==> config.mk <==
export PLATFORM = asap7
export DESIGN_NAME = bin_to_bcd_seq_flat
export DESIGN_NICKNAME = d
export VERILOG_FILES = /design/src/rtl/bin_to_bcd_seq_if.sv /design/src/rtl/bin_to_bcd_seq.sv /design/src/flat_wrapper.sv
export SDC_FILE = /design/constraint.sdc
export NUM_CORES = 1
export LEC_CHECK = 0
export BUFFER_PORTS_ARGS = -buffer_cell BUFx4_ASAP7_75t_R
export CAP_MARGIN = 20
export CORE_MARGIN = 1
export CORE_UTILIZATION = 25
export CORNER = TC
export DETAILED_ROUTE_END_ITERATION = 7
export GPL_TIMING_DRIVEN = 0
export HOLD_SLACK_MARGIN = 6.0
export SYNTH_ARGS = -nofsm -noshare
export SYNTH_HDL_FRONTEND = slang
export SYNTH_SLANG_ARGS = --single-unit
==> constraint.sdc <==
# times in ps, capacitances in fF
create_clock -name clk -period 485 [get_ports clk]
set_input_delay 97 -clock clk [delete_from_list [all_inputs] [get_ports clk]]
set_output_delay 97 -clock clk [all_outputs]
set_load 1 [all_outputs]
==> src/rtl/bin_to_bcd_seq_if.sv <==
// Handshake and display bus of the sequential binary-to-BCD converter.
// The master drives the request; the slave (converter) returns status and digits.
interface bin_to_bcd_seq_if;
    logic        start;
    logic [13:0] bin;
    logic        busy;
    logic        done;
    logic        ovf;
    logic [3:0]  dig1;
    logic [3:0]  dig2;
    logic [3:0]  dig3;
    logic [3:0]  dig4;

    modport master (
        output start, bin,
        input  busy, done, ovf, dig1, dig2, dig3, dig4
    );

    modport slave (
        input  start, bin,
        output busy, done, ovf, dig1, dig2, dig3, dig4
    );
endinterface

==> src/rtl/bin_to_bcd_seq.sv <==
// Sequential 14-bit binary to 4-digit BCD converter using shift-and-add-3.
// Displayed digits only change on the single LOAD edge that also pulses done.
module bin_to_bcd_seq #(
    parameter bit SATURATE = 1'b1
) (
    input logic           clk,
    input logic           clr,
    bin_to_bcd_seq_if.slave bus
);

    typedef enum logic [1:0] {
        IDLE,
        SHIFT,
        LOAD
    } state_t;

    state_t      r_state;
    state_t      w_nextState;

    logic [13:0] r_operand;
    logic [15:0] r_bcd;
    logic [3:0]  r_count;
    logic        r_ovfPending;

    logic        r_busy;
    logic        r_done;
    logic        r_ovf;
    logic [3:0]  r_dig1;
    logic [3:0]  r_dig2;
    logic [3:0]  r_dig3;
    logic [3:0]  r_dig4;

    logic        w_overRange;
    logic [13:0] w_operandIn;
    logic [15:0] w_bcdAdj;

    // The 14th shift happens on the edge where the counter still reads 13.
    always_comb begin
        w_nextState = r_state;
        case (r_state)
            IDLE:    if (bus.start) w_nextState = SHIFT;
            SHIFT:   if (r_count == 4'd13) w_nextState = LOAD;
            LOAD:    w_nextState = IDLE;
            default: w_nextState = IDLE;
        endcase
    end

    always_comb begin
        w_overRange = (bus.bin > 14'd9999);
        w_operandIn = bus.bin;
        if (w_overRange) begin
            w_operandIn = SATURATE ? 14'd9999 : 14'd0;
        end
        w_bcdAdj = r_bcd;
        for (int i = 0; i < 4; i++) begin
            if (r_bcd[4*i +: 4] >= 4'd5) begin
                w_bcdAdj[4*i +: 4] = r_bcd[4*i +: 4] + 4'd3;
            end
        end
    end

    always_ff @(posedge clk) begin
        if (clr) begin
            r_state      <= IDLE;
            r_operand    <= '0;
            r_bcd        <= '0;
            r_count      <= '0;
            r_ovfPending <= 1'b0;
            r_busy       <= 1'b0;
            r_done       <= 1'b0;
            r_ovf        <= 1'b0;
            r_dig1       <= '0;
            r_dig2       <= '0;
            r_dig3       <= '0;
            r_dig4       <= '0;
        end else begin
            r_state <= w_nextState;
            r_done  <= 1'b0;
            case (r_state)
                IDLE: begin
                    if (bus.start) begin
                        r_operand    <= w_operandIn;
                        r_ovfPending <= w_overRange;
                        r_bcd        <= '0;
                        r_count      <= '0;
                        r_busy       <= 1'b1;
                    end
                end
                SHIFT: begin
                    // Operand MSB feeds the BCD LSB; the adjusted top bit never carries out for values <= 9999.
                    {r_bcd, r_operand} <= {w_bcdAdj[14:0], r_operand, 1'b0};
                    r_count            <= r_count + 4'd1;
                end
                LOAD: begin
                    r_dig1 <= r_bcd[15:12];
                    r_dig2 <= r_bcd[11:8];
                    r_dig3 <= r_bcd[7:4];
                    r_dig4 <= r_bcd[3:0];
                    r_ovf  <= r_ovfPending;
                    r_done <= 1'b1;
                    r_busy <= 1'b0;
                end
                default: begin
                    r_busy <= 1'b0;
                end
            endcase
        end
    end

    assign bus.busy = r_busy;
    assign bus.done = r_done;
    assign bus.ovf  = r_ovf;
    assign bus.dig1 = r_dig1;
    assign bus.dig2 = r_dig2;
    assign bus.dig3 = r_dig3;
    assign bus.dig4 = r_dig4;

endmodule

==> src/flat_wrapper.sv <==
// flat-port wrapper written by rule: the top's interface ports become plain ports
module bin_to_bcd_seq_flat 
#(
    parameter bit SATURATE = 1'b1
)
  (clk, clr, bus_start, bus_bin, bus_busy, bus_done, bus_ovf, bus_dig1, bus_dig2, bus_dig3, bus_dig4);
  bin_to_bcd_seq_if bus_i ();
  input logic clk;
  input logic clr;
  input wire logic [$bits(bus_i.start)-1:0] bus_start;
  input wire logic [$bits(bus_i.bin)-1:0] bus_bin;
  output wire logic [$bits(bus_i.busy)-1:0] bus_busy;
  output wire logic [$bits(bus_i.done)-1:0] bus_done;
  output wire logic [$bits(bus_i.ovf)-1:0] bus_ovf;
  output wire logic [$bits(bus_i.dig1)-1:0] bus_dig1;
  output wire logic [$bits(bus_i.dig2)-1:0] bus_dig2;
  output wire logic [$bits(bus_i.dig3)-1:0] bus_dig3;
  output wire logic [$bits(bus_i.dig4)-1:0] bus_dig4;
  assign bus_i.start = bus_start;
  assign bus_i.bin = bus_bin;
  assign bus_busy = bus_i.busy;
  assign bus_done = bus_i.done;
  assign bus_ovf = bus_i.ovf;
  assign bus_dig1 = bus_i.dig1;
  assign bus_dig2 = bus_i.dig2;
  assign bus_dig3 = bus_i.dig3;
  assign bus_dig4 = bus_i.dig4;
  bin_to_bcd_seq #(.SATURATE(SATURATE)) u_core (.clk(clk), .clr(clr), .bus(bus_i));
endmodule
==> results.json, run 1 <==
{
  "crit_start": "u_core.bus.dig2[0]$_SDFFE_PP0P_",
  "wl_per_cell_um": 1.83,
  "h-tree-depth": 2,
  "seq_area_frac_synth_pct": 42.4,
  "critPathLaunchType": "register",
  "cp-end-kind": "primary output",
  "critPathRequiredTime_ps": 388,
  "fin_crit_sh_pct": 52.3,
  "hp-class": "reg -> reg",
  "ctsHoldBuffers": 0,
  "placed_cell_area_um2": 44.7,
  "worst_pin_slew_ps": 64.8,
  "cpPeakStageDelay_ps": 55,
  "slowest_stage": "DFFHQNx1",
  "postCtsSetupBuffers": 0,
  "hold_viol_final": 0,
  "fin_area_um2": 46.1,
  "rsz0062_at_grt": "no",
  "critical_path_class": "reg -> out",
  "final.setup.tns_ps": 0,
  "synthCells": 301,
  "cp.arrival_ps": 157,
  "ir_drop_mv": 1.82,
  "avgSynthCellArea_um2": 0.128,
  "yosysUniqueCellTypes": 28,
  "total_power_w": 0.000280,
  "hold_path_startpoint": "u_core.r_operand[13]$_SDFFE_PP0P_",
  "crit-reg2reg-launch": "u_core.r_state[0]$_SDFFE_PP0P_",
  "root_buffer": "BUFx4",
  "die_area_um2": 208,
  "cp_max_fo": 2,
  "cellPowerDensity_nw_per_um2": 6070,
  "port_buffers": 35,
  "clk_pin_slew_ps": 34,
  "clkLatencyLatePin_ps": 61,
  "hpwl_um": 586,
  "path_delay_family": "flip-flops",
  "first_global_vias": 2597,
  "pin_count": 36,
  "remaining_drc_errors": 0,
  "initial_core_util_pct": 25.6,
  "dr.first_iter.drc_count": 53,
  "track_usage_pct": 4.81,
  "ctsResizeCount": 0,
  "cts_max_path_buffers": 2,
  "area_growth_pct": 19.7,
  "cts_tree": "done",
  "synth_fp_nets": 318,
  "drive_gt1_share_pct": 34.9,
  "setup_ws_ps": 231,
  "critPathBufInv": 2,
  "core-area_um2": 150,
  "die_height_um": 14.4,
  "postRouteAntennaNets": 0,
  "timing.fmax_ghz": 3.94,
  "slew_headroom_pct": 79.8,
  "ys_ff_latch": 56,
  "vias": 2812,
  "final_cell_mix": "DFFHQNx1 (56), INVx1 (53), BUFx4 (41), AO21x1 (34), OA211x2 (31)",
  "clock-sinks": 56,
  "period_minus_slack_ps": 254,
  "rows": 45,
  "slew_viol_final": 0,
  "yosys_warnings": 1,
  "drtPass1Iterations": 4,
  "post-place-ws_ps": 192,
  "routabilityCongestion": 0.517,
  "finalSetupViolCount": 0,
  "grt_pass1_wl_um": 1290,
  "fin_nets": 360,
  "status": "completed",
  "synth_area_um2": 38.5,
  "grt_max_degree": 20,
  "antenna_cells": 0,
  "vias_per_cell": 6.48,
  "cts_buffers": 5,
  "finClkSkew_ps": 4.35,
  "final_common_cell": "DFFHQNx1",
  "die_w_um": 14.4,
  "maxCapViolations": 0,
  "p_leak_nw": 43.8,
  "gr-total-overflow": 0,
  "routed_wirelength_um": 795,
  "nFillCells": 671,
  "path_cells": "INVx1 -> BUFx4"
}
[metal layers]
metal,vias up,wire length (um),global-route usage [%]
M3,152,375,9.37
M5,0,20,1.26
M2,1501,339,11.3
M7,-,0,0
M6,0,0,0
M1,1136,-,-
M4,23,60,1.38
[final cells by class]
| class | count | area, um2 | area share [%] |
|---|---|---|---|
| multi-input combinational | 170 | 17.9 | 38.7 |
| timing repair buffer | 35 | 3.57 | 7.74 |
| clock inverter | 2 | 0.452 | 0.980 |
| inverter | 54 | 2.42 | 5.25 |
| tap | 90 | 2.62 | 5.69 |
| sequential | 56 | 16.3 | 35.4 |
| clock buffer | 6 | 0.948 | 2.05 |
| buffer | 21 | 1.91 | 4.14 |
[logic make-up (layout without fill, tap and decap cells)]
logic type | count (synthesis) | after routing | synth area share, %
AOI/OAI and AO/OA | 117 | 117 | 33.6
DFF | 56 | 56 | 42.4
and+or+nand+nor | 50 | 50 | 11.6
buffers and inverters | 75 | 118 | 11.2
xor gates and xnor gates | 3 | 3 | 1.25
[flip-flops by register name (all words and copies together) (netlist names)]
name,flops
u_core.r_bcd,16
u_core.r_operand,14
u_core.bus.dig1,4
u_core.bus.dig2,4
u_core.bus.dig3,4
u_core.bus.dig4,4
u_core.r_count,4
u_core.r_state,2
u_core.bus.busy,1
u_core.bus.done,1
u_core.bus.ovf,1
u_core.r_ovfPending,1
[cells in the mapped netlist (all sizes together)]
cell    instances  area share [%]
OR3             6             1.4
OAI21           4             1.2
OAI22           2            0.76
AO21           34             7.7
XNOR2           3             1.2
DFFHQN         56              42
AOI21           4             1.2
BUF            21             5.0
OA211          31             9.4
OA21           10             2.6
INV            54             6.3
AO22            5             1.7
OR4             2            0.53
AO32           20             6.1
AND2            5             1.1
AOI211          2            0.91
AND4            2            0.53
NOR2            8             1.8
OA22            4             1.5
OR2             1            0.30
AND3            7             1.6
NAND2          19             4.3
AO222           1            0.45
[report_power, final]
group	switching (W)	total, W	internal (W)
clock	0.0000499	0.0000926	0.0000427
sequential	0.00000345	0.000146	0.000142
combinational	0.0000211	0.0000418	0.0000207
[final timing paths]
check	cells after the start	end	slack (ps)
worst max-delay path	2	bus_dig2[0]	231
worst min-delay path	1	u_core.r_bcd[0]$_SDFFE_PP0P_	53
worst min register to register	1	u_core.r_bcd[0]$_SDFFE_PP0P_	53
worst max register to register	6	u_core.r_count[2]$_SDFFE_PP0P_	241
[through the flow]
| step | utilization [%] | cells | hold WS [ps] |
|---|---|---|---|
| 2_1_floorplan | - | 301 | 53.2 |
| 3_3_place_gp | 29.8 | 426 | 55.8 |
| 3_5_place_dp | 29.8 | 426 | 56.1 |
| 4_1_cts | 30.7 | 434 | 53.1 |
| 5_1_grt | 30.7 | 434 | 54.4 |
| 6_report | 30.7 | 434 | 52.9 |
(Power assumes the default switching activity.)
==> run 2: changes to the inputs <==
--- a/config.mk
+++ b/config.mk
@@ -5,6 +5,7 @@
 export SDC_FILE = /design/constraint.sdc
 export NUM_CORES = 1
 export LEC_CHECK = 0
+export ABC_AREA = 1
 export BUFFER_PORTS_ARGS = -buffer_cell BUFx4_ASAP7_75t_R
 export CAP_MARGIN = 20
 export CORE_MARGIN = 1
==> constraint.sdc (replaced) <==
# times in ps, capacitances in fF
create_clock -name clk -period 260 [get_ports clk]
set_input_delay 52 -clock clk [delete_from_list [all_inputs] [get_ports clk]]
set_output_delay 52 -clock clk [all_outputs]
set_load 1 [all_outputs]
==> results.json, run 2 <==
{
  "cts_tree": "done",
  "fin_nets": 386,
  "synth_area_um2": 41.4,
  "postRouteAntennaNets": 0,
  "clk_pin_slew_ps": 34,
  "netlist.area_leader.share_pct": 39.4,
  "largest_reg_flops": 16,
  "routabilityCongestion": 0.530,
  "yosysUniqueCellTypes": 27,
  "nFillCells": 759,
  "ir_drop_mv": 3.08,
  "grt_pass1_wl_um": 1240,
  "grt_max_degree": 20,
  "hold_viol_final": 0,
  "cpMostUsedCell": "INVx3",
  "maxCapViolations": 0,
  "dr.first_iter.drc_count": 40,
  "antenna_cells": 0,
  "cts_buffers": 5,
  "pin_count": 36,
  "hp-class": "in -> reg",
  "critical_path_class": "reg -> reg",
  "cpPeakStageDelay_ps": 59,
  "wl_per_cell_um": 1.60,
  "first_global_vias": 2657,
  "clkLatencyLatePin_ps": 61,
  "p_leak_nw": 45.9,
  "yosysMostFrequentCell": "DFFHQNx1",
  "cp-end-kind": "register",
  "postCtsSetupBuffers": 0,
  "yosysTopAreaCell": "DFFHQNx1",
  "top_register": "u_core.r_bcd",
  "worst_pin_slew_ps": 91.6,
  "remaining_drc_errors": 0,
  "synthArstFlopShare_pct": 0,
  "ys.flop_type": "DFFHQNx1",
  "yosys_warnings": 1,
  "slew_headroom_pct": 71.4,
  "track_usage_pct": 4.23,
  "initial_core_util_pct": 25.5,
  "die_w_um": 14.9,
  "ys_top_cells_by_count": "DFFHQNx1 (56), INVx1 (50), NAND2x1 (34)",
  "vias_per_cell": 5.91,
  "vias": 2742,
  "die_area_um2": 221,
  "cts_max_path_buffers": 2,
  "path_cells": "BUFx6f -> INVx3 -> OAI21x1 -> AND2x4 -> INVx3 -> OAI22x1",
  "slew_viol_final": 0,
  "gr-total-overflow": 0,
  "synthTopCellsByArea": "DFFHQNx1 (39%), NAND2x1 (7.2%), OAI21x1 (6.8%)",
  "drive_gt1_share_pct": 28.6,
  "synthCells": 328,
  "rows": 47,
  "critPathRequiredTime_ps": 307,
  "clock-sinks": 56,
  "ctsHoldBuffers": 0,
  "period_minus_slack_ps": 248,
  "final_cell_mix": "DFFHQNx1 (56), INVx1 (50), BUFx4 (39), NAND2x1 (34), AO21x1 (28)",
  "fin_crit_sh_pct": 95.3,
  "finClkSkew_ps": 5.56,
  "hpwl_um": 559,
  "core-area_um2": 162,
  "seq_area_frac_synth_pct": 39.4,
  "cellPowerDensity_nw_per_um2": 11300,
  "drtPass1Iterations": 2,
  "port_buffers": 34,
  "ys_ff_latch": 56,
  "cp_max_fo": 9,
  "synth_fp_nets": 345,
  "fin_util_pct": 30.3,
  "placed_cell_area_um2": 47.6,
  "die_height_um": 14.9,
  "rsz0062_at_grt": "no",
  "routed_wirelength_um": 742,
  "status": "completed",
  "fin_area_um2": 49.2,
  "finalSetupViolCount": 0,
  "cp.arrival_ps": 294,
  "h-tree-depth": 2,
  "avgSynthCellArea_um2": 0.126,
  "reg_top3": "u_core.r_bcd: 16 flops, u_core.r_operand: 14 flops",
  "area_growth_pct": 18.7,
  "root_buffer": "BUFx4",
  "timing.fmax_ghz": 4.04,
  "critPathLaunchType": "register",
  "final_common_cell": "DFFHQNx1",
  "final.setup.tns_ps": 0,
  "slowest_stage": "DFFHQNx1",
  "ctsResizeCount": 0
}
[run 2: cell types whose count changed after synthesis, sizes merged, moves of 8 or more]
cell   previous run  this run
NAND2            19        36
AOI21             4        19
BUF              21        13
NOR2              8        22
AO32             20         0
OA211            31        17
OAI22             2        10
OAI21             4        24
[run 2: metal layers]
| metal | track usage, % | vias to the layer above | routed length, um | share of wire, % |
|---|---|---|---|---|
| M1 | - | 1154 | - | - |
| M2 | 9.83 | 1475 | 333 | 45 |
| M3 | 8.30 | 89 | 354 | 48 |
| M4 | 1.34 | 24 | 39 | 5.3 |
| M5 | 1.01 | 0 | 14 | 1.9 |
| M6 | 0 | 0 | 0 | 0 |
| M7 | 0 | - | 0 | 0 |
[run 2: metrics by stage]
step / hold WS (ps) / cells / total power, W / worst slack, ps
final: 12.1 / 464 / 0.000557 / 12.3
after detailed placement: 56.7 / 456 / 0.000363 / 13.2
after global placement: 56.0 / 456 / 0.000362 / 13.0
after floorplan: 54.4 / 328 / 0.000347 / 34.6
after CTS: 11.7 / 464 / 0.000560 / 12.4
after global routing: 11.1 / 464 / 0.000571 / 3.44
[run 2: cell families (layout without fill, tap and decap cells)]
group,Yosys count,count (layout),synth area share (%)
AOI/OAI and AO/OA,107,107,28.7
xor gates and xnor gates,8,8,3.10
DFF,56,56,39.4
and+or+nand+nor,90,90,20.0
buffers and inverters,67,109,8.80
[run 2: final timing paths]
check | from | to | slack, ps | cells after the start
worst max-delay path | u_core.r_state[0]$_SDFFE_PP0P_ | u_core.r_bcd[13]$_SDFFE_PP0P_ | 12 | 6
worst min-delay path | bus_bin[0] | u_core.r_operand[0]$_SDFFE_PP0P_ | 12 | 3
worst max register to register | u_core.r_state[0]$_SDFFE_PP0P_ | u_core.r_bcd[13]$_SDFFE_PP0P_ | 12 | 6
worst min register to register | u_core.r_operand[13]$_SDFFE_PP0P_ | u_core.r_bcd[0]$_SDFFE_PP0P_ | 56 | 1
[run 2: worst max-delay path, delay by kind of cell, from the launching register on]
| family | cells | cell delay [ps] |
|---|---|---|
| AOI/OAI and AO/OA | 2 | 63 |
| DFF | 1 | 59 |
| buffers and inverters | 3 | 61 |
| and+or+nand+nor | 1 | 43 |
[run 2: final cells by class]
class	instances	area (um2)	share of cell area (%)
Multi-Input combinational cell	205	21.4	43.6
Sequential cell	56	16.3	33.2
Tap cell	94	2.74	5.58
Timing Repair Buffer	34	3.47	7.06
Inverter	54	2.45	4.98
Clock buffer	7	1.39	2.82
Buffer	13	1.20	2.43
Clock inverter	1	0.146	0.297
[run 2: report_power, final]
part           switching [W]   total, W  leakage, nW  internal, W
Clock              0.0000909   0.000206         2.23     0.000115
Combinational      0.0000446  0.0000792         31.3    0.0000346
Sequential        0.00000544   0.000272         12.4     0.000266
==> run 3: changes to the inputs <==
--- a/config.mk
+++ b/config.mk
@@ -8,6 +8,7 @@
 export ABC_AREA = 1
 export BUFFER_PORTS_ARGS = -buffer_cell BUFx4_ASAP7_75t_R
 export CAP_MARGIN = 20
+export CORE_ASPECT_RATIO = 1.75
 export CORE_MARGIN = 1
 export CORE_UTILIZATION = 25
 export CORNER = TC
==> results.json, run 3 (same netlist as run 2, synthesis figures left out) <==
{
  "vias": 2756,
  "final_common_cell": "DFFHQNx1",
  "cts_max_path_buffers": 2,
  "critPathRequiredTime_ps": 306,
  "largest_reg_flops": 16,
  "period_minus_slack_ps": 246,
  "crit_start": "u_core.r_state[0]$_SDFFE_PP0P_",
  "track_usage_pct": 4.37,
  "dr.first_iter.drc_count": 71,
  "port_buffers": 34,
  "timing.fmax_ghz": 4.06,
  "critPathLaunchType": "register",
  "hp-class": "in -> reg",
  "vias_per_cell": 5.58,
  "cp.arrival_ps": 293,
  "h-tree-depth": 2,
  "cp_max_fo": 10,
  "crit-reg2reg-launch": "u_core.r_state[0]$_SDFFE_PP0P_",
  "ctsHoldBuffers": 0,
  "grt_max_degree": 17,
  "cts_tree": "done",
  "postCtsSetupBuffers": 0,
  "multi_input_area_um2": 21.4,
  "pin_count": 36,
  "final.setup.tns_ps": 0,
  "cellPowerDensity_nw_per_um2": 10400,
  "routabilityCongestion": 0.550,
  "drive_gt1_share_pct": 28.6,
  "rows": 62,
  "wl_per_cell_um": 1.53,
  "postRouteAntennaNets": 0,
  "maxCapViolations": 0,
  "hpwl_um": 598,
  "initial_core_util_pct": 25.6,
  "cp-end-kind": "register",
  "cts_buffers": 5,
  "worst_pin_slew_ps": 88.7,
  "routed_wirelength_um": 755,
  "core-area_um2": 162,
  "finClkSkew_ps": 4.66,
  "top_register": "u_core.r_bcd",
  "slew_viol_final": 0,
  "fin_area_um2": 49.6,
  "reg_top3": "u_core.r_bcd: 16 flops, u_core.r_operand: 14 flops",
  "rsz0062_at_grt": "no",
  "fin_nets": 386,
  "ctsResizeCount": 0,
  "clkLatencyLatePin_ps": 60,
  "hold_path_startpoint": "bus_bin[0]",
  "first_global_vias": 2691,
  "total_power_w": 0.000516,
  "antenna_cells": 0,
  "finalSetupViolCount": 0,
  "fin_crit_sh_pct": 94.7,
  "final_cell_mix": "DFFHQNx1 (56), INVx1 (50), BUFx4 (39), NAND2x1 (34), AO21x1 (28)",
  "ir_drop_mv": 4.53,
  "p_leak_nw": 45.2,
  "gr-total-overflow": 0,
  "register_area_um2": 16.3,
  "remaining_drc_errors": 0,
  "hold_viol_final": 0,
  "slew_headroom_pct": 72.3,
  "status": "completed",
  "nFillCells": 802,
  "die_w_um": 11.7,
  "die_area_um2": 223,
  "clk_pin_slew_ps": 31,
  "grt_pass1_wl_um": 1260,
  "critical_path_class": "reg -> reg",
  "area_growth_pct": 19.9,
  "root_buffer": "BUFx4",
  "die_height_um": 19.0,
  "placed_cell_area_um2": 48.5,
  "drtPass1Iterations": 4,
  "clock-sinks": 56
}
run 3: area by class of cell:
cell class	count	area share, %
Multi-Input combinational cell	205	43.2
Sequential cell	56	32.9
Tap cell	124	7.28
Timing Repair Buffer	34	6.99
Inverter	54	4.93
Buffer	13	2.41
Clock buffer	8	2.29
run 3: per-stage QoR:
step / cells / setup WS [ps] / utilization, % / hold WS, ps
2_1_floorplan: 328 / 34.6 / - / 54.4
3_3_place_gp: 486 / 12.3 / 30.0 / 55.8
3_5_place_dp: 486 / 11.9 / 30.0 / 56.7
4_1_cts: 494 / 11.1 / 30.7 / 13.6
5_1_grt: 494 / 1.21 / 30.7 / 12.3
6_report: 494 / 13.8 / 30.7 / 14.9
run 3: worst max-delay path, cell delays in order (launching register included):
cell and delay, ps:
DFFHQNx1 58, BUFx6f 25, INVx3 12, OAI21x1 41
INVx2 26, BUFx6f 28, OR3x1 32, OAI21x1 9
run 3: metal layers:
metal	share of wire (%)	routed length (um)	track usage, %	up-vias
M1	-	-	-	1154
M2	37	280	8.45	1496
M3	54	409	9.81	87
M4	5.3	40	1.38	19
M5	3.0	23	1.43	0
M6	0	0	0	0
M7	0	0	0	-
run 3: worst paths after layout:
check	cells after the start	slack (ps)	endpoint
worst max-delay path	7	14	u_core.r_operand[11]$_SDFFE_PP0P_
worst min-delay path	3	15	u_core.r_operand[0]$_SDFFE_PP0P_
worst min register to register	1	56	u_core.r_operand[13]$_SDFFE_PP0P_
worst max register to register	7	14	u_core.r_operand[11]$_SDFFE_PP0P_
run 3: power breakdown:
part | total, W | switching (W) | internal [W] | leakage, nW
clock | 0.000165 | 0.0000807 | 0.0000841 | 1.52
combinational | 0.0000791 | 0.0000445 | 0.0000346 | 31.3
sequential | 0.000272 | 0.00000556 | 0.000266 | 12.4
